--- src/rtl/int_calc16.sv ---
// int_calc16: registered 16-bit signed calculator with 64-bit sign-extended result and divide-by-zero flag
module int_calc16 (
  input  logic        clk,
  input  logic        rst_n,
  input  logic [2:0]  operation,
  input  logic [63:0] opa_calc,
  input  logic [63:0] opb_calc,
  output logic [63:0] out_calc,
  output logic        div_err
);
  localparam logic [2:0] OP_ADD = 3'd0;
  localparam logic [2:0] OP_SUB = 3'd1;
  localparam logic [2:0] OP_MUL = 3'd2;
  localparam logic [2:0] OP_DIV = 3'd3;
  localparam logic [2:0] OP_MOD = 3'd4;
  localparam logic [2:0] OP_AND = 3'd5;
  localparam logic [2:0] OP_OR  = 3'd6;
  logic signed [15:0] w_a;
  logic signed [15:0] w_b;
  logic signed [16:0] w_a17;
  logic signed [16:0] w_b17;
  logic signed [16:0] w_q;
  logic signed [16:0] w_r;
  logic signed [31:0] w_prod;
  logic        [15:0] w_res16;
  logic               w_bz;
  logic               w_is_div;
  logic        [63:0] w_next;
  logic        [63:0] r_out;
  logic               r_err;
  assign w_a      = opa_calc[15:0];
  assign w_b      = opb_calc[15:0];
  assign w_bz     = (w_b == 16'sd0);
  assign w_is_div = (operation == OP_DIV) || (operation == OP_MOD);
  // 17-bit division so -32768 / -1 yields +32768, which truncates back to 0x8000
  assign w_a17    = 17'(w_a);
  assign w_b17    = 17'(w_b);
  assign w_q      = w_bz ? 17'sd0 : w_a17 / w_b17;
  assign w_r      = w_bz ? 17'sd0 : w_a17 % w_b17;
  assign w_prod   = 32'(w_a) * 32'(w_b);
  // select the 16-bit result, then widen; MUL keeps its full 32-bit product
  always_comb begin
    w_res16 = operation == OP_ADD ? 16'(w_a + w_b) :
              operation == OP_SUB ? 16'(w_a - w_b) :
              operation == OP_DIV ? w_q[15:0] :
              operation == OP_MOD ? w_r[15:0] :
              operation == OP_AND ? (w_a & w_b) :
              operation == OP_OR  ? (w_a | w_b) : (w_a ^ w_b);
    w_next  = (w_is_div && w_bz) ? 64'd0 :
              operation == OP_MUL ? {{32{w_prod[31]}}, w_prod} : {{48{w_res16[15]}}, w_res16};
  end
  // result and error flag registers, synchronous active-low reset
  always_ff @(posedge clk) begin
    if (!rst_n) begin
      r_out <= 64'd0;
      r_err <= 1'b0;
    end else begin
      r_out <= w_next;
      r_err <= w_is_div && w_bz;
    end
  end
  assign out_calc = r_out;
  assign div_err  = r_err;
endmodule

--- config.mk ---
export PLATFORM = asap7
export DESIGN_NAME = int_calc16
export DESIGN_NICKNAME = d
export VERILOG_FILES = /design/src/rtl/int_calc16.sv
export SDC_FILE = /design/constraint.sdc
export NUM_CORES = 1
export LEC_CHECK = 0
export ABC_AREA = 0
export BUFFER_PORTS_ARGS = -buffer_cell BUFx4_ASAP7_75t_R
export CORE_MARGIN = 1
export CORE_UTILIZATION = 50
export CORNER = BC
export DETAILED_ROUTE_END_ITERATION = 7
export PLACE_DENSITY = 0.81
export SLEW_MARGIN = 10
export SYNTH_ARGS = -nofsm -noshare
export SYNTH_HDL_FRONTEND = slang
export SYNTH_SLANG_ARGS = --single-unit
--- constraint.sdc ---
# times in ps, capacitances in fF
create_clock -name clk -period 3450 [get_ports clk]
set_input_delay 517.5 -clock clk [delete_from_list [all_inputs] [get_ports clk]]
set_output_delay 517.5 -clock clk [all_outputs]
set_load 10 [all_outputs]
* Word-level counts from Yosys, hierarchy flattened
Cells that the tools add are included.
** Word-level totals
- Bits of input ports :: 133
- Bits in registers :: 65
** Cells by class
- Equal/unequal tests :: 6
- $mul :: 1
- Reduce and logical (&&, ||, !) cells :: 5
- Bitwise operators :: 4
- Add/subtract/negate cells :: 2
- Multiplexer cells :: 9
- Div/mod/pow operators :: 2
** Operators with widths (number)
- 16-bit two-way mux :: 8
- 64-bit two-way mux :: 1
- 16-bit by 16-bit multiplier with 32-bit output :: 1
- 17-bit by 17-bit divider with 17-bit output :: 1
- 17-bit by 17-bit remainder unit with 17-bit output :: 1
- 16-bit adder :: 1
- 16-bit AND :: 1
- 16-bit logical NOT :: 1
- 16-bit OR :: 1
- 16-bit subtractor :: 1
- 16-bit bitwise XOR :: 1
- 3-bit == test, second input constant :: 3
- 3-bit by 2-bit == test with 1-bit output, second input constant :: 2
- 3-bit by 1-bit == test with 1-bit output, second input constant :: 1
- 3-bit logical NOT :: 1
- 2-bit OR reduction :: 1
- 1-bit logical AND :: 1
- 1-bit logical OR :: 1
- 1-bit NOT :: 1

* Longest topological paths before layout
Gate-level depths: netlist of run 1.
- Word-level depth :: 8
- Depth in mapped cells :: 117
- Depth with buffers taken out :: 101

* Worst setup path after synthesis of run 1
Ideal clock, no wire load.
- Kind :: in2reg
- Start :: input opb_calc[3]
- End :: register r_out[15], in the netlist out_calc[15]
- Setup slack :: 482.1 ps
- Data arrival time :: 2956.8 ps
- Stages on the path :: 110
- Cells stage by stage :: BUFx3 -> OR4x2 -> BUFx6f -> OA21x2 -> XNOR2x2 -> AND5x1 -> AND2x2 -> AO21x1 -> AOI221x1 -> OA211x2 -> XNOR2x2 -> FAx1 -> AND2x2 -> NOR2x1 -> AOI211x1 -> AO31x2 -> AOI22x1 -> AOI211x1 -> (+74 left out) -> INVx1 -> FAx1 -> INVx1 -> OAI21x1 -> AO221x1 -> AND3x1 -> XNOR2x2 -> AND2x2 -> AO21x1 -> AND2x2 -> OR5x1 -> OR5x1 -> NOR2x1 -> AND4x1 -> AO21x1 -> BUFx6f -> BUFx12f -> OAI21x1
** On the way
- Cells in the longest elaborated chain, start to end :: 7
- Elaborated cells on any way between the ends :: 15
- Classes of those cells :: add/sub (2); mul (1); div (2); mux (7); reduce/logical (3)
** Ends and longest elaborated chain
- start, declared :: RTL line 7 : input logic [63:0] opb_calc,
- 17-bit by 17-bit remainder unit with 17-bit output or 16-bit logical NOT (tied branches) :: RTL line 39, 33
- 16-bit two-way mux :: RTL line 39 : assign w_r = w_bz ? 17'sd0 : w_a17 % w_b17;
- 16-bit two-way mux :: RTL line 46 : operation == OP_MOD ? w_r[15:0] :
- 16-bit two-way mux :: RTL line 45 : operation == OP_DIV ? w_q[15:0] :
- 16-bit two-way mux :: RTL line 44 : operation == OP_SUB ? 16'(w_a - w_b) :
- 16-bit two-way mux :: RTL line 43 : w_res16 = operation == OP_ADD ? 16'(w_a + w_b) :
- 64-bit two-way mux :: RTL line 50 : operation == OP_MUL ? {{32{w_prod[31]}}, w_prod} : {{48{w_res16[15]}}, w_res16};
- end signal, assigned :: RTL line 58 : r_out <= w_next;
- end, declared :: RTL line 29 : logic [63:0] r_out;
Parallel ways exist; a longest one is shown, timed or not.
A chain may end at the register's enable or synchronous reset.

* Worst setup path in the final report of run 1
- Start :: input opb_calc[0]
- End :: register r_out[15], in the netlist out_calc[15]
Same word-level chain as after synthesis.

==> impl_metrics.csv, run 1 <==
group,metric,value,unit
timing,finalMaxSlewViolations,0,
flow_run,cap_violations,0,
setup_path,cp_max_fo,31,
final_layout,drive_gt1_share,41.6,%
floorplan,core,889,µm²
detailed_routing,via_count,36400,
synth,mappedNetlistNets,4356,
detailed_routing,wl_per_cell,2.78,µm
grt,grt_pass1_wl,17200,µm
clock_network,cts.sinks,33,
floorplan,io_pins,198,
timing,grt_setup_unrepaired,"false",
timing,setup_slack,64.1,ps
floorplan,initial_core_util,50.5,%
final_layout,fillerInstances,4405,
clock_network,clockBufferDepth,2,
timing,relSlewSlack,42.7,%
grt,grt_max_degree,52,
placed_design,pre_cts_ws,30.4,ps
clock_network,postCtsHoldBufs,0,
grt,grtUsagem3,27.3,%
setup_path,cp.required,3484,ps
power_and_ir_drop,pwr_density_cell,2580,nW/µm²
setup_path,crit_top_cell,"AO21x1",
final_layout,area_growth,-0.462,%
clock_network,cts_inserted_buffers,5,
setup_path,slowest_delay,64,ps
synth,ys_seq_area_share,2.15,%
clock_network,htree_levels,2,
timing,worst-slew-pin-transition,184,ps
power_and_ir_drop,total_power,1.15,mW
floorplan,rows,110,
synth,syn_area_per_cell,0.113,µm²
timing,max_clock_freq,0.295,GHz
floorplan,die_h,31.9,µm
clock_network,clk_pin_slew,11,ps
placed_design,gp_congestion,0.647,
placed_design,place_area,444,µm²
synth,synth_cell_types,60,
final_layout,regArea,9.62,µm²
setup_path,cp-end-kind,"flop",
grt,grt_pass1_vias,32500,
detailed_routing,postRouteAntennaNets,0,
clock_network,cts_root_buffer,"BUFx8",
grt,grt_use_total,12.9,%
setup_path,crit_type,"input port to flop",
placed_design,io_buffer_count,101,
grt,gr-usage-m2,28.9,%
setup_path,arrival,3420,ps
synth,netlist_area,448,µm²
floorplan,die_w,31.9,µm
synth,synth_ff_type,"DFFHQNx1",
setup_path,start_kind,"input port",
setup_path,slowest_stage,"AO21x1",
synth,ys_ff_latch,33,
synth,syn_inst,3975,
detailed_routing,drt_iter0_drc,1143,
final_layout,final_cell_area,446,µm²
final_layout,diodes,0,
setup_path,critical-path-top-delay-family,"compound AO/OA/AOI/OAI gates",
grt,grt-ovfl-total,0,
power_and_ir_drop,ir_worst_vdd,2.11,mV
timing,timing.final.crit_share,98.1,%
detailed_routing,route.detailed.drc,0,
synth,ys_warn_count,1,
timing,finalHoldViolations,0,
timing,tns,0,ps
final_layout,multi_input_area,393,µm²
timing,holdWs,499,ps
detailed_routing,viasPerCell,8.92,
detailed_routing,firstDrtPassIters,5,
detailed_routing,wl,11400,µm
timing,setup_viol,0,
placed_design,dp.final_hpwl,8670,µm
grt,grt-busiest-layer,"M2",
setup_path,cp.buffers_inverters,6,
timing,layout_min_cycle_time,3386,ps
floorplan,design.die.area,1020,µm²
synth,async_flop_share,0,%
run_status,status,"complete, no violations",
clock_network,cts_tree,"done",
hold_path,hold_path_class,"input port to flop",
final_layout,nets,4189,
grt,grtUsagem4,4.31,%
power_and_ir_drop,p_leak,323,nW
repair_timing:
| action | CTS | global route |
|---|---|---|
| setup buffers | 0 | 7 |
| setup endpoints to repair | 0 | 19 |
| gates resized for setup | 0 | 2 |
power breakdown:
part	switching [mW]	internal [mW]	total [mW]
clock	0.00584	0.00987	0.0157
combinational	0.538	0.572	1.11
sequential	0.00119	0.0228	0.0240
registers in the layout, indices dropped and copies added (netlist names):
| register | count |
|---|---|
| div_err | 1 |
| out_calc | 32 |
cell type report:
type / instances / area share, %
multi-input combinational: 3144 / 88.0
tap: 276 / 1.80
inverter: 496 / 4.88
sequential: 33 / 2.16
clock buffer: 8 / 0.301
timing repair buffer: 128 / 2.87
cells by family (layout without fill, tap and decap cells):
family,Yosys count,after routing,share of synthesized area [%]
AOI/OAI and AO/OA,939,939,27.5
xor gates and xnor gates,416,416,14.9
adders and majority gates,402,402,15.8
buffers and inverters,798,632,10.3
DFF,33,33,2.15
and+or+nand+nor,1387,1387,29.4
worst min-delay path: cells and delay by family:
| kind | cells | cell delay (ps) |
|---|---|---|
| simple gates | 1 | 8 |
| buf+inv | 2 | 22 |
layer usage:
layer  vias to the layer above  wire, µm
M2                       19900      3390
M5                          38       276
M4                         354      1990
M3                        3421      5680
M7                           -         6
M6                           2        19
M1                       12800         -
Yosys cell counts (all sizes together) (83+ instances only):
cell type	count	area (µm²)
FA	248	50.6
OR3	139	12.2
OA21	130	13.3
OA211	84	9.80
MAJ	154	20.2
BUF	302	24.4
NOR2	131	11.6
AO21	236	20.7
OR2	87	7.61
NAND2	232	20.4
AND3	136	12.0
INV	496	21.8
OAI21	83	9.68
AND2	391	34.4
XNOR2	341	54.8
cells in the final DEF (no fill, tap or decap), types with 59 or more instances in the layout:
| master | synthesis | layout |
|---|---|---|
| OA211x2 | 84 | 84 |
| OA21x2 | 130 | 130 |
| XNOR2x2 | 336 | 336 |
| MAJx2 | 154 | 154 |
| OR3x1 | 134 | 134 |
| OAI21x1 | 83 | 83 |
| BUFx4 | 0 | 101 |
| OR2x2 | 87 | 87 |
| FAx1 | 248 | 248 |
| OR4x1 | 63 | 63 |
| AO211x2 | 59 | 59 |
| INVx1 | 493 | 493 |
| AO21x1 | 231 | 231 |
| AND4x1 | 66 | 66 |
| XOR2x2 | 74 | 74 |
| AOI21x1 | 59 | 59 |
| AND3x1 | 133 | 133 |
| NAND2x1 | 230 | 229 |
| NOR2x1 | 129 | 128 |
| AND2x2 | 387 | 387 |
stage by stage:
step	util [%]	instances
6_report	50.2	4085
5_1_grt	50.2	4085
4_1_cts	50.1	4078
3_5_place_dp	50.0	4070
3_3_place_gp	50.0	4070
2_1_floorplan	-	3975
final timing paths:
| check | to | cells after the start | slack, ps | startpoint |
|---|---|---|---|---|
| worst max-delay path | out_calc[15] | 86 | 64 | opb_calc[0] |
| worst min-delay path | div_err | 3 | 499 | rst_n |
Power figures use the tool's default switching activity.
==> run 2: changes to the inputs <==
--- a/config.mk
+++ b/config.mk
@@ -8,10 +8,10 @@
 export ABC_AREA = 0
 export BUFFER_PORTS_ARGS = -buffer_cell BUFx4_ASAP7_75t_R
 export CORE_MARGIN = 1
-export CORE_UTILIZATION = 50
+export CORE_UTILIZATION = 60
 export CORNER = BC
 export DETAILED_ROUTE_END_ITERATION = 7
-export PLACE_DENSITY = 0.81
+export PLACE_DENSITY = 0.92
 export SLEW_MARGIN = 10
 export SYNTH_ARGS = -nofsm -noshare
 export SYNTH_HDL_FRONTEND = slang
==> impl_metrics.csv, run 2 (same netlist as run 1, synthesis figures left out) <==
group,metric,value,unit
timing,layout_min_cycle_time,3400,ps
timing,max_clock_freq,0.294,GHz
detailed_routing,viasPerCell,8.98,
clock_network,clk_pin_slew,13,ps
power_and_ir_drop,pwr_density_cell,2590,nW/µm²
final_layout,final_common_cell,"INVx1",
timing,setup_viol,0,
placed_design,io_buffer_count,101,
final_layout,final_core_util,60.5,%
clock_network,clockBufferDepth,2,
timing,timing.final.crit_share,98.6,%
final_layout,area_growth,-0.641,%
grt,grt-ovfl-total,0,
grt,grt_max_degree,80,
detailed_routing,route.detailed.drc,0,
timing,finalHoldViolations,0,
grt,grt_use_total,15.2,%
detailed_routing,via_count,36500,
clock_network,cts.sinks,33,
final_layout,final_cells,4059,
placed_design,pre_cts_ws,53.4,ps
floorplan,design.die.area,860,µm²
final_layout,largest_reg_flops,32,
detailed_routing,firstDrtPassIters,5,
setup_path,slowest_stage,"AND3x1",
timing,finalMaxSlewViolations,0,
timing,grt_setup_unrepaired,"false",
grt,grt-busiest-layer,"M3",
timing,tns,0,ps
setup_path,arrival,3433,ps
grt,grtUsagem4,5.07,%
floorplan,die_w,29.3,µm
final_layout,diodes,0,
flow_run,cap_violations,0,
detailed_routing,wl_per_cell,2.77,µm
final_layout,nets,4188,
placed_design,placed_cells,4048,
grt,grtUsagem3,32.7,%
setup_path,slowest_delay,65,ps
floorplan,rows,100,
clock_network,cts_inserted_buffers,5,
setup_path,cp-end-kind,"flop",
grt,grt_pass1_vias,33200,
timing,setup_slack,49.9,ps
hold_path,hold_path_class,"input port to flop",
grt,gr-usage-m2,32.6,%
detailed_routing,postRouteAntennaNets,0,
power_and_ir_drop,ir_worst_vdd,4.91,mV
floorplan,io_pins,198,
setup_path,crit_top_cell,"OR5x1",
timing,relSlewSlack,43.5,%
floorplan,core,736,µm²
run_status,status,"complete, no violations",
power_and_ir_drop,p_leak,323,nW
setup_path,cp.required,3483,ps
clock_network,htree_levels,2,
setup_path,cp_max_fo,34,
final_layout,final_cell_mix,"INVx1 (493), AND2x2 (387), XNOR2x2 (336), FAx1 (248), AO21x1 (231)",
setup_path,crit_type,"input port to flop",
clock_network,cts_root_buffer,"BUFx8",
floorplan,die_h,29.3,µm
timing,worst-slew-pin-transition,181,ps
placed_design,dp.final_hpwl,8590,µm
clock_network,cts_tree,"done",
timing,holdWs,503,ps
placed_design,gp_congestion,0.652,
grt,grt_pass1_wl,17200,µm
setup_path,start_kind,"input port",
floorplan,initial_core_util,60.9,%
final_layout,drive_gt1_share,41.5,%
detailed_routing,wl,11200,µm
detailed_routing,drt_iter0_drc,1222,
-- run 2: changes by cell type in the layout (fill, tap and decap cells not counted) --
cell / delta
BUFx4f: -2
BUFx2: +1
NOR2x2: -1
BUFx3: -1
BUFx12: +1
NOR2x1: +1
-- run 2: metal layers --
| layer | share of wire, % | wire [µm] |
|---|---|---|
| M2 | 27 | 3050 |
| M3 | 50 | 5670 |
| M4 | 19 | 2100 |
| M5 | 3.7 | 420 |
| M6 | 0.080 | 9 |
| M7 | 0 | 0 |
-- run 2: what timing repair did --
action / 4_1_cts / 5_1_grt
endpoints found under the setup margin: 0 / 10
hold buffers: 0 / 0
setup buffers: 0 / 3
resized for setup: 0 / 1
-- run 2: layout make-up --
cell class | count | area (µm²)
multi-input combinational | 3144 | 393
fill | 3304 | 291
inverter | 496 | 21.8
timing repair buffer | 127 | 12.7
sequential | 33 | 9.62
tap | 251 | 7.32
clock buffer | 8 | 1.41
-- run 2: critical path, delay by kind of cell --
| kind | cells | cell delay [ps] |
|---|---|---|
| compound gates | 35 | 1101 |
| xor+xnor | 7 | 203 |
| fa+ha+maj | 5 | 117 |
| buf+inv | 7 | 193 |
| simple gates | 36 | 1205 |
-- run 2: power breakdown --
group | total, mW | internal [mW] | switching, mW | leakage [nW]
logic | 1.12 | 0.572 | 0.543 | 317
clock network | 0.0164 | 0.0108 | 0.00561 | 1.26
registers | 0.0240 | 0.0228 | 0.00117 | 5.29
-- run 2: worst paths after layout --
kind | startpoint | slack, ps | cells past startpoint | endpoint
setup / recovery | opb_calc[15] | 50 | 90 | out_calc[20]
hold / removal | rst_n | 503 | 3 | div_err
-- run 2: per-stage QoR --
step	area (µm²)	total power, mW
after floorplan	448	1.05
after global routing	445	1.19
after global placement	444	1.12
after detailed placement	444	1.13
final	445	1.16
after CTS	445	1.15
==> run 3: changes to the inputs <==
--- a/config.mk
+++ b/config.mk
@@ -8,10 +8,10 @@
 export ABC_AREA = 0
 export BUFFER_PORTS_ARGS = -buffer_cell BUFx4_ASAP7_75t_R
 export CORE_MARGIN = 1
-export CORE_UTILIZATION = 60
+export CORE_UTILIZATION = 43
 export CORNER = BC
 export DETAILED_ROUTE_END_ITERATION = 7
-export PLACE_DENSITY = 0.92
+export PLACE_DENSITY = 0.73
 export SLEW_MARGIN = 10
 export SYNTH_ARGS = -nofsm -noshare
 export SYNTH_HDL_FRONTEND = slang
==> impl_metrics.csv, run 3 (same netlist as run 1, synthesis figures left out) <==
group,metric,value,unit
final_layout,largest_reg_flops,32,
hold_path,hold_path_class,"input port to flop",
final_layout,nets,4184,
detailed_routing,via_count,35900,
detailed_routing,postRouteAntennaNets,0,
clock_network,clockBufferDepth,2,
placed_design,pre_cts_ws,44.4,ps
clock_network,clk_pin_slew,11,ps
final_layout,diodes,0,
setup_path,critical-path-top-delay-family,"simple AND/OR/NAND/NOR gates",
detailed_routing,firstDrtPassIters,7,
floorplan,die_h,34.3,µm
setup_path,cp.buffers_inverters,4,
power_and_ir_drop,pwr_density_cell,2600,nW/µm²
floorplan,initial_core_util,43.3,%
setup_path,crit_type,"input port to flop",
final_layout,final_cell_area,446,µm²
final_layout,area_growth,-0.436,%
setup_path,cp-end-kind,"flop",
setup_path,startpoint,"opb_calc[0]",
timing,max_clock_freq,0.296,GHz
timing,layout_min_cycle_time,3377,ps
clock_network,cts_setup_buffers,0,
timing,worst-slew-pin-transition,196,ps
setup_path,cp.required,3483,ps
flow_run,cap_violations,0,
grt,grt_pass1_vias,31900,
final_layout,final_common_cell,"INVx1",
run_status,status,"complete, no violations",
clock_network,htree_levels,2,
floorplan,die_w,34.3,µm
hold_path,holdCritStartpoint,"rst_n",
timing,grt_setup_unrepaired,"false",
placed_design,gp_congestion,0.637,
clock_network,cts_resized,0,
grt,grt-ovfl-total,0,
timing,finalHoldViolations,0,
detailed_routing,highest_layer,"M6",
floorplan,rows,119,
timing,setup_viol,0,
timing,setup_slack,73.0,ps
floorplan,core,1040,µm²
setup_path,start_kind,"input port",
setup_path,cp_max_fo,32,
detailed_routing,dr_wl_m3,5670,µm
timing,timing.final.crit_share,97.9,%
detailed_routing,route.detailed.drc,0,
power_and_ir_drop,p_leak,323,nW
setup_path,slowest_delay,66,ps
timing,finalMaxSlewViolations,0,
setup_path,crit_top_cell,"XNOR2x2",
grt,grt_max_degree,51,
grt,grt_pass1_wl,17800,µm
floorplan,io_pins,198,
placed_design,io_buffer_count,101,
detailed_routing,viasPerCell,8.75,
clock_network,cts_root_buffer,"BUFx8",
detailed_routing,wl_m4,1880,µm
clock_network,cts.sinks,33,
detailed_routing,wl_m2,3950,µm
detailed_routing,wl_per_cell,2.88,µm
final_layout,drive_gt1_share,41.5,%
floorplan,design.die.area,1180,µm²
timing,relSlewSlack,38.7,%
clock_network,cts_tree,"done",
timing,tns,0,ps
placed_design,dp.final_hpwl,9120,µm
detailed_routing,wl,11800,µm
final_layout,final_cell_mix,"INVx1 (493), AND2x2 (387), XNOR2x2 (336), FAx1 (248)",
detailed_routing,drt_iter0_drc,974,
setup_path,arrival,3410,ps
power_and_ir_drop,ir_worst_vdd,3.04,mV
clock_network,cts_inserted_buffers,5,
setup_path,slowest_stage,"NOR2x1",
timing,holdWs,506,ps
power_and_ir_drop,total_power,1.16,mW
clock_network,postCtsHoldBufs,0,
grt,grt_use_total,11.7,%
placed_design,place_area,445,µm²
run 3: worst paths after layout:
path                  slack [ps]           end  cells after the start
worst min-delay path         506       div_err                      3
worst max-delay path          73  out_calc[24]                     87
run 3: worst min-delay path, delay by kind of cell:
family / cells / cell delay, ps
buffers and inverters: 2 / 25
AND/OR/NAND/NOR: 1 / 9
run 3: metal layers:
metal | GRT usage, % | vias to the layer above
M1 | - | 12700
M2 | 27.1 | 19900
M3 | 23.5 | 2965
M4 | 4.14 | 248
M5 | 1.91 | 4
M6 | 0 | 0
M7 | 0 | -
run 3: final cells by class:
class / count / area, µm²
Fill cell: 5117 / 589
Multi-Input combinational cell: 3144 / 393
Inverter: 496 / 21.8
Timing Repair Buffer: 123 / 12.3
Sequential cell: 33 / 9.62
Tap cell: 298 / 8.69
Clock buffer: 8 / 1.41
run 3: stage by stage:
step           util (%)  instances
6_report           43.1       4102
3_3_place_gp       43.0       4094
3_5_place_dp       43.0       4094
4_1_cts            43.1       4102
5_1_grt            43.1       4102
2_1_floorplan         -       3975
run 3: power breakdown:
part / total, mW / internal, mW / switching [mW]
Combinational: 1.12 / 0.572 / 0.547
Sequential: 0.0248 / 0.0228 / 0.00200
Clock: 0.0165 / 0.0108 / 0.00575
Total: 1.16 / 0.605 / 0.554
